`src/rtl/lpm_reduce_pipe.sv`:
```
// Pipelined per-bit AND/OR/XOR/pass reduction of lpm_size operand words, with optional inversion.
// Latency is lpm_pipeline enabled edges (0 = combinational); no backpressure, and clken=0 freezes every stage.
module lpm_reduce_pipe #(
  parameter     lpm_type     = "lpm_reduce_pipe",
  parameter int lpm_width    = 1,
  parameter int lpm_size     = 2,
  parameter int lpm_pipeline = 1,
  parameter     lpm_hint     = "UNUSED"
) (
  input  logic                          clock,
  input  logic                          sclr,
  input  logic                          clken,
  input  logic                          data_valid,
  input  logic [2:0]                    op,
  input  logic [lpm_size*lpm_width-1:0] data,
  output logic [lpm_width-1:0]          result,
  output logic                          result_valid
);

  localparam int W  = lpm_width;
  localparam int DW = lpm_size * lpm_width;
  localparam     unused_info = {lpm_type, lpm_hint};

  // Fold operands lo..hi-1 into acc; operand 0 seeds acc, so pass (op=x11) leaves it untouched.
  function automatic logic [W-1:0] fold(
    input logic [W-1:0]  acc,
    input logic [DW-1:0] d,
    input logic [2:0]    o,
    input int            lo,
    input int            hi,
    input logic          last
  );
    logic [W-1:0] r;
    r = acc;
    for (int j = 1; j < lpm_size; j++) begin
      if (j >= lo && j < hi) begin
        case (o[1:0])
          2'b00:   r = r & d[j*W +: W];
          2'b01:   r = r | d[j*W +: W];
          2'b10:   r = r ^ d[j*W +: W];
          default: r = r;
        endcase
      end
    end
    if (last && o[2]) r = ~r;
    return r;
  endfunction

  if (lpm_pipeline == 0) begin : g_comb
    logic unused_ctl;
    assign unused_ctl   = clock ^ sclr ^ clken;
    assign result       = fold(data[W-1:0], data, op, 1, lpm_size, 1'b1);
    assign result_valid = data_valid;
  end else begin : g_pipe
    localparam int N = lpm_pipeline;

    logic [N-1:0][DW-1:0] dat_q, dat_v;
    logic [N-1:0][W-1:0]  acc_q, acc_v, acc_d;
    logic [N-1:0][2:0]    op_q, op_v;
    logic [N-1:0]         vld_q, vld_v;
    logic                 unused_bits;

    // Stage s folds its contiguous slice of operands 1..lpm_size-1; the last stage also inverts.
    always_comb begin
      dat_v = '0;
      acc_v = '0;
      op_v  = '0;
      vld_v = '0;
      acc_d = '0;
      dat_v[0] = data;
      acc_v[0] = data[W-1:0];
      op_v[0]  = op;
      vld_v[0] = data_valid;
      for (int s = 1; s < N; s++) begin
        dat_v[s] = dat_q[s-1];
        acc_v[s] = acc_q[s-1];
        op_v[s]  = op_q[s-1];
        vld_v[s] = vld_q[s-1];
      end
      for (int s = 0; s < N; s++) begin
        acc_d[s] = fold(acc_v[s], dat_v[s], op_v[s],
                        1 + ((lpm_size - 1) * s) / N,
                        1 + ((lpm_size - 1) * (s + 1)) / N,
                        s == N - 1);
      end
    end

    always_ff @(posedge clock) begin
      if (sclr) begin
        dat_q <= '0;
        acc_q <= '0;
        op_q  <= '0;
        vld_q <= '0;
      end else if (clken) begin
        dat_q <= dat_v;
        acc_q <= acc_d;
        op_q  <= op_v;
        vld_q <= vld_v;
      end
    end

    // Last-stage operand/op copies are never consumed; synthesis prunes them.
    assign unused_bits  = ^{dat_q, op_q};
    assign result       = acc_q[N-1];
    assign result_valid = vld_q[N-1];
  end

endmodule

```
`config.mk`:
```
export PLATFORM = asap7
export DESIGN_NAME = lpm_reduce_pipe
export DESIGN_NICKNAME = d
export VERILOG_FILES = /design/src/rtl/lpm_reduce_pipe.sv
export SDC_FILE = /design/constraint.sdc
export NUM_CORES = 1
export LEC_CHECK = 0
export BUFFER_PORTS_ARGS = -buffer_cell BUFx2_ASAP7_75t_R
export CAP_MARGIN = 20
export CORE_AREA = 1 1 5.1 5.3
export CORNER = BC
export DETAILED_ROUTE_END_ITERATION = 10
export DIE_AREA = 0 0 6.1 6.3
export PLACE_DENSITY = 0.47
export SLEW_MARGIN = 10
export SYNTH_ARGS = -nofsm -noshare
export SYNTH_HDL_FRONTEND = slang
export SYNTH_SLANG_ARGS = --single-unit
```
`constraint.sdc`:
```
# times in ps, capacitances in fF
create_clock -name clock -period 110 [get_ports clock]
set_input_delay 11 -clock clock [delete_from_list [all_inputs] [get_ports clock]]
set_output_delay 11 -clock clock [all_outputs]
set_load 5 [all_outputs]
```
==> flow_summary_export.csv, run 1 <==
group,metric,value,unit
drt,via_per_inst,3.53,
die,dieArea,38.4,µm²
clock_tree,cts_tree,"built",
synth,yosys_warnings,1,
clock_tree,clk_latency,24,ps
final_layout,num_antenna_cells,0,
placed_design,io_buffers,10,
timing,worst_slew_pin_slew,20.2,ps
worst_setup_path,cp_cell_sequence,"INVx1 -> BUFx2",
drt,firstDrtPassIters,2,
synth,synthTopCellsByCount,"7 x INVx1, 2 x DFFHQNx1",
timing,finClkSkew,0,ps
drt,routed-via-count,240,
clock_tree,cts_sinks,2,
die,core_area,16.4,µm²
global_route,grt.total_usage,1.98,%
clock_tree,hold_buffers,0,
synth,synthCells,23,
global_route,grt_first_pass_wirelength,86,µm
die,die_h,6.30,µm
run_status,outcome,"finished clean",
drt,drc,0,
clock_tree,path_clk_slew,5,ps
synth,yosys-top-cells-area,"DFFHQNx1 24%, INVx1 12%, AO211x2 9.4%",
timing,finalCriticalPeriod,101,ps
drt,drt-total-wl,51,µm
drt,avgRoutedWirePerCell,0.750,µm
timing,clock.fmax,9940,MHz
clock_tree,cts_inserted_buffers,3,
synth,synthArstFlopShare,0,%
timing,finalCritPeriodShare,91.5,%
synth,synthFlopType,"DFFHQNx1",
global_route,overflow,0,
synth,synth_top_cell_area_share,23.5,%
clock_tree,htreeDepth,1,
flow_run,drv_cap,0,
clock_tree,post_cts.repair.setup_buffers,0,
final_layout,area_growth,81.1,%
die,rows,15,
timing,finalSetupViolations,0,
synth,yosysSeqAreaShare,23.5,%
worst_setup_path,worst_path_max_delay_cell,"DFFHQNx1",
synth,syn_avg_cell_area,0.108,µm²
pwr,ir_drop,0.00366,V
final_layout,drive_gt1_share,60.5,%
pwr,finalPower,117,µW
worst_setup_path,cp_max_fo,2,
final_layout,layout.nets,49,
drt,drt_iter0_markers,4,
worst_setup_path,crit_buf_inv,2,
clock_tree,cts_resized,0,
hold_path,min_path_type,"input port to flip-flop",
synth,synth.cell_area,2.48,µm²
drt,postRouteAntennaNets,0,
synth,ys_seq_elements,2,
synth,synth_nets,32,
worst_setup_path,worst_path_largest_cell_delay,37,ps
die,die_x,6.10,µm
timing,maxSlewViolCount,0,
die,ios,11,
worst_setup_path,end_kind,"output pin",
timing,rsz0062_at_grt,"no",
timing,setup_tns,0,ps
worst_setup_path,path_delay_family,"flip-flops",
pwr,p_leak,2.24,nW
final_layout,filler_cell_count,88,
placed_design,gp_congestion,0.457,
worst_setup_path,arrival,90,ps
clock_tree,clock_path_buffers,2,
placed_design,dpl.hpwl,47,µm
worst_setup_path,start_kind,"flip-flop",
global_route,grt_max_degree,4,
die,initial_core_util,15.1,%
global_route,grt_pass1_vias,258,
timing,relSlewSlack,93.7,%
synth,yosysMostFrequentCell,"INVx1",
worst_setup_path,worstSetupPathType,"flip-flop to output pin",
pwr,powerDensity,26000,nW/µm²
clock_tree,root_buffer,"BUFx2",
timing,finalHoldViolations,0,
synth,synth_cell_types,16,
synth,synth_top_cell_by_area,"DFFHQNx1",
worst_setup_path,cp.required,99,ps
-- registers in the layout (all words and copies together), names as in the netlist --
signal        flops
result_valid      1
result            1
-- kinds of logic (layout without fill, tap and decap cells) --
family / after synthesis / in the layout / share of synthesized area [%]
AOI/OAI and AO/OA: 6 / 6 / 32.4
buffers and inverters: 8 / 23 / 14.7
xor gates and xnor gates: 1 / 1 / 7.06
DFF: 2 / 2 / 23.5
and+or+nand+nor: 6 / 6 / 22.4
-- cell usage in the layout, fill, tap and decap left out, drive strengths merged --
cell type	count
AND2	1
AND3	1
AND4	1
AO21	1
AO211	1
AO33	1
AOI21	1
BUF	15
DFFHQN	2
INV	8
NAND2	1
NOR2	1
OA21	1
OA211	1
OR3	1
XOR2	1
-- final timing paths --
check | slack [ps] | to | cells past startpoint | startpoint
worst max-delay path | 9 | result_valid | 2 | result_valid
worst min register to register | 58 | result_valid | 2 | result_valid
worst min-delay path | 8 | result_valid | 2 | data_valid
worst max register to register | 16 | result | 3 | result
-- power breakdown --
group,switching (mW),total [mW],internal [mW]
Clock,0.0143,0.0498,0.0355
Sequential,0.00134,0.0321,0.0308
Combinational,0.0166,0.0347,0.0181
-- worst reg2reg max path: stages (launching register included) --
cell and delay [ps]:
DFFHQNx1 36, INVx2 7, AO33x2 23, AO211x2 18
-- metal layers --
layer | wire [µm] | global-route usage, %
M2 | 18 | 3.38
M3 | 18 | 2.77
M4 | 8 | 1.83
M5 | 6 | 2.18
M6 | 0 | 0
M7 | 0 | 0
-- stage by stage --
stage	setup slack [ps]	utilization, %	hold WS [ps]	cell area (µm²)	std cells
final	9.39	27.4	8.24	4.49	68
after global placement	3.35	26.0	33.6	4.27	65
after floorplan	5.20	-	21.7	2.49	23
after global routing	6.34	27.4	7.55	4.49	68
after detailed placement	2.87	26.0	33.3	4.27	65
after CTS	8.71	27.4	8.01	4.49	68
-- layout make-up --
cell class	count	area [µm²]	area share, %
multi-input combinational	13	1.53	34.1
timing repair buffer	12	0.904	20.1
tap	30	0.875	19.5
sequential	2	0.583	13.0
inverter	8	0.379	8.44
clock buffer	3	0.219	4.87
(Power assumes the default switching activity.)
==> run 2, diff against run 1 <==
--- a/config.mk
+++ b/config.mk
@@ -12,6 +12,7 @@
 export DETAILED_ROUTE_END_ITERATION = 10
 export DIE_AREA = 0 0 6.1 6.3
 export PLACE_DENSITY = 0.47
+export REMOVE_ABC_BUFFERS = 1
 export SLEW_MARGIN = 10
 export SYNTH_ARGS = -nofsm -noshare
 export SYNTH_HDL_FRONTEND = slang
==> flow_summary_export.csv, run 2 (synthesis results as in run 1) <==
group,metric,value,unit
run_status,outcome,"finished clean",
timing,finalSetupViolations,0,
global_route,grt_first_pass_wirelength,89,µm
global_route,overflow,0,
final_layout,drive_gt1_share,56.8,%
final_layout,filler_cell_count,97,
final_layout,area_growth,77.0,%
timing,worst_slew_pin_slew,21.1,ps
clock_tree,clock_path_buffers,2,
worst_setup_path,worst_path_largest_cell_delay,38,ps
die,die_x,6.10,µm
die,dieArea,38.4,µm²
drt,via_per_inst,3.78,
worst_setup_path,cp_max_fo,2,
placed_design,placedInstanceArea,4.17,µm²
final_layout,num_antenna_cells,0,
global_route,grt.total_usage,2.02,%
global_route,grt_pass1_vias,250,
drt,drt_iter0_markers,0,
clock_tree,cts_resized,0,
clock_tree,clk_latency,24,ps
pwr,ir_drop,0.00340,V
drt,firstDrtPassIters,1,
timing,relSlewSlack,93.4,%
die,rows,15,
clock_tree,path_clk_slew,5,ps
worst_setup_path,worstSetupPathType,"flip-flop to output pin",
timing,fin_ws,8.81,ps
die,ios,11,
final_layout,fin_area,4.39,µm²
clock_tree,htreeDepth,1,
final_layout,layout_common_cells,"13 x BUFx2, 7 x INVx1, 2 x DFFHQNx1",
timing,rsz0062_at_grt,"no",
die,initial_core_util,15.1,%
worst_setup_path,path_delay_family,"flip-flops",
worst_setup_path,worst_path_max_delay_cell,"DFFHQNx1",
final_layout,multi_input_area,1.53,µm²
worst_setup_path,cp.required,99,ps
worst_setup_path,cp_cell_sequence,"INVx1 -> BUFx2",
timing,finalCritPeriodShare,92.0,%
final_layout,layout.nets,48,
drt,postRouteAntennaNets,0,
clock_tree,post_cts.repair.setup_buffers,0,
flow_run,drv_cap,0,
final_layout,regArea,0.583,µm²
placed_design,dpl.hpwl,46.5,µm
timing,finClkSkew,0,ps
pwr,p_leak,2.16,nW
drt,drc,0,
worst_setup_path,crit_buf_inv,2,
clock_tree,root_buffer,"BUFx2",
drt,routed-via-count,253,
hold_path,min_path_type,"input port to flip-flop",
placed_design,gp_congestion,0.457,
timing,setup_tns,0,ps
die,core_area,16.4,µm²
timing,finalCriticalPeriod,101,ps
final_layout,final_common_cell,"BUFx2",
placed_design,place_ws,3.01,ps
drt,avgRoutedWirePerCell,0.761,µm
timing,clock.fmax,9880,MHz
clock_tree,cts_sinks,2,
clock_tree,hold_buffers,0,
worst_setup_path,end_kind,"output pin",
worst_setup_path,start_kind,"flip-flop",
timing,maxSlewViolCount,0,
clock_tree,cts_tree,"built",
drt,drt-total-wl,51,µm
final_layout,post-route-util,26.8,%
worst_setup_path,arrival,90,ps
die,die_h,6.30,µm
timing,finalHoldViolations,0,
placed_design,io_buffers,10,
pwr,powerDensity,26300,nW/µm²
clock_tree,cts_inserted_buffers,3,
global_route,grt_max_degree,4,
==> run 2: cell count changes in the layout (fill, tap and decap cells not counted), sizes merged <==
| cell | change |
|---|---|
| BUF | -1 |
==> run 2: metrics by stage <==
stage	hold WS, ps	cells	power (mW)
final	8.53	67	0.115
after global routing	7.84	67	0.121
after CTS	8.20	67	0.116
after detailed placement	33.4	64	0.0661
after global placement	33.7	64	0.0661
after floorplan	21.7	23	0.0522
==> run 2: area by class of cell <==
class | count | area share, %
multi-input combinational | 13 | 34.9
tap | 30 | 19.9
timing repair buffer | 11 | 18.6
sequential | 2 | 13.3
inverter | 8 | 8.31
clock buffer | 3 | 4.98
==> run 2: power by group <==
part           internal, mW  switching [mW]  leakage [nW]
registers            0.0308         0.00107         0.322
clock network        0.0355          0.0144         0.130
logic                0.0171          0.0166          1.71
==> run 2: per-layer routing <==
layer	track usage (%)	vias up	wire (µm)	share of wire (%)
M4	2.18	6	9	18
M5	1.96	0	5	9.8
M2	4.00	126	20	39
M6	0	0	0	0
M7	0	-	0	0
M3	2.36	18	15	29
M1	-	103	-	-
==> run 2: path summary, 6_finish.rpt <==
kind	startpoint	to	slack [ps]	cells past startpoint
max	result_valid	result_valid	9	2
min	data_valid	result_valid	9	2
max reg2reg	result	result	17	3
min reg2reg	result_valid	result_valid	59	2
==> run 3, diff against run 2 <==
==> constraint.sdc (replaced) <==
# times in ps, capacitances in fF
create_clock -name clock -period 100 [get_ports clock]
set_input_delay 10 -clock clock [delete_from_list [all_inputs] [get_ports clock]]
set_output_delay 10 -clock clock [all_outputs]
set_load 5 [all_outputs]
==> flow_summary_export.csv, run 3 (synthesis results as in run 1) <==
group,metric,value,unit
worst_setup_path,cp.required,90,ps
timing,finalCriticalPeriod,95.9,ps
final_layout,regArea,0.583,µm²
global_route,grt_first_pass_wirelength,87,µm
die,core_area,16.4,µm²
pwr,powerDensity,28700,nW/µm²
placed_design,gp_congestion,0.457,
die,ios,11,
global_route,grt_util_m2,3.58,%
final_layout,filler_cell_count,98,
worst_setup_path,end_kind,"output pin",
final_layout,num_antenna_cells,0,
hold_path,hold_start,"data_valid",
final_layout,drive_gt1_share,57.9,%
timing,setup_tns,0,ps
placed_design,io_buffers,10,
global_route,use_m4,2.29,%
clock_tree,htreeDepth,1,
flow_run,drv_cap,0,
drt,drt_iter0_markers,1,
global_route,grtUsagem3,2.44,%
timing,relSlewSlack,94.5,%
worst_setup_path,start_kind,"flip-flop",
global_route,overflow,0,
drt,drt-total-wl,52,µm
final_layout,area_growth,81.7,%
drt,drc,0,
run_status,outcome,"finished clean",
worst_setup_path,reg2regPathDepth,3,
clock_tree,cts_tree,"built",
pwr,p_leak,2.31,nW
drt,via_per_inst,3.53,
timing,finClkSkew,0,ps
final_layout,final_common_cell,"BUFx2",
worst_setup_path,arrival,86,ps
global_route,grt_max_degree,4,
placed_design,dpl.hpwl,46.8,µm
drt,postRouteAntennaNets,0,
drt,firstDrtPassIters,2,
timing,worst_slew_pin_slew,17.7,ps
timing,finalHoldViolations,0,
worst_setup_path,cp_max_fo,2,
timing,finalCritPeriodShare,95.9,%
worst_setup_path,ff2ff_setup_slack,7,ps
timing,clock.fmax,10400,MHz
final_layout,fin_cells,68,
die,initial_core_util,15.1,%
global_route,grt_pass1_vias,261,
placed_design,place_ws,-7.20,ps
drt,avgRoutedWirePerCell,0.765,µm
worst_setup_path,r2r_start,"result",
timing,maxSlewViolCount,0,
worst_setup_path,startpoint,"result_valid",
hold_path,holdPathEnd,"result_valid",
global_route,grt.total_usage,2.04,%
die,dieArea,38.4,µm²
drt,routed-via-count,240,
final_layout,layout.nets,49,
worst_setup_path,worstSetupPathType,"flip-flop to output pin",
die,die_x,6.10,µm
final_layout,fin_area,4.51,µm²
pwr,ir_drop,0.00448,V
clock_tree,root_buffer,"BUFx2",
global_route,grt-busiest-layer,"M2",
clock_tree,cts_sinks,2,
clock_tree,clk_latency,24,ps
final_layout,layout_common_cells,"11 x BUFx2, 7 x INVx1, 4 x BUFx3",
timing,fin_ws,4.08,ps
clock_tree,clock_path_buffers,2,
placed_design,dp.cells,64,
timing,rsz0062_at_grt,"no",
clock_tree,path_clk_slew,5,ps
timing,finalSetupViolations,0,
hold_path,min_path_type,"input port to flip-flop",
die,die_h,6.30,µm
die,rows,15,
final_layout,multi_input_area,1.53,µm²
hold_path,min_path_cells,2,
clock_tree,cts_inserted_buffers,3,
placed_design,placedInstanceArea,4.17,µm²
worst_setup_path,rr_endpoint,"result",
[run 3: what timing repair did]
| item | CTS | global route |
|---|---|---|
| hold buffers | 0 | 0 |
| gates resized for setup | 0 | 2 |
| cloned | 0 | 0 |
| pin swaps | 0 | 0 |
| setup endpoints to repair | 1 | 2 |
| setup buffers | 1 | 0 |
[run 3: worst max-delay path by stage]
stage	to	slack, ps	depth (start not counted)
floorplan	result	-11	3
global route	result_valid	0.5	2
global placement	result	-7	5
finish	result_valid	4	2
detailed placement	result	-7	5
CTS	result_valid	2	2
[run 3: power by group]
| part | switching [mW] | total (mW) | internal (mW) | leakage, nW |
|---|---|---|---|---|
| logic | 0.0187 | 0.0397 | 0.0210 | 1.86 |
| registers | 0.000959 | 0.0348 | 0.0339 | 0.322 |
| clock network | 0.0158 | 0.0548 | 0.0391 | 0.130 |
| total | 0.0354 | 0.129 | 0.0940 | 2.31 |
[run 3: through the flow]
step / power [mW] / util, % / hold WS [ps]
floorplan: 0.0574 / - / 20.7
global placement: 0.0727 / 25.4 / 32.8
detailed placement: 0.0725 / 25.4 / 32.5
CTS: 0.130 / 27.3 / 7.22
global route: 0.136 / 27.5 / 6.41
finish: 0.129 / 27.5 / 7.41
[run 3: critical path, stage by stage (launching register included)]
cell and delay, ps:
DFFHQNx1 37, INVx1 7, BUFx3 17
[run 3: area by class of cell]
cell class | instances | area share (%)
Timing Repair Buffer | 12 | 20.7
Clock buffer | 3 | 4.85
Tap cell | 30 | 19.4
Multi-Input combinational cell | 13 | 34.0
Inverter | 8 | 8.09
Sequential cell | 2 | 12.9
[run 3: metal layers]
layer,wire [µm],vias up
M1,-,105
M2,18,113
M3,17,14
M4,10,8
M5,6,0
M6,0,0
M7,0,-
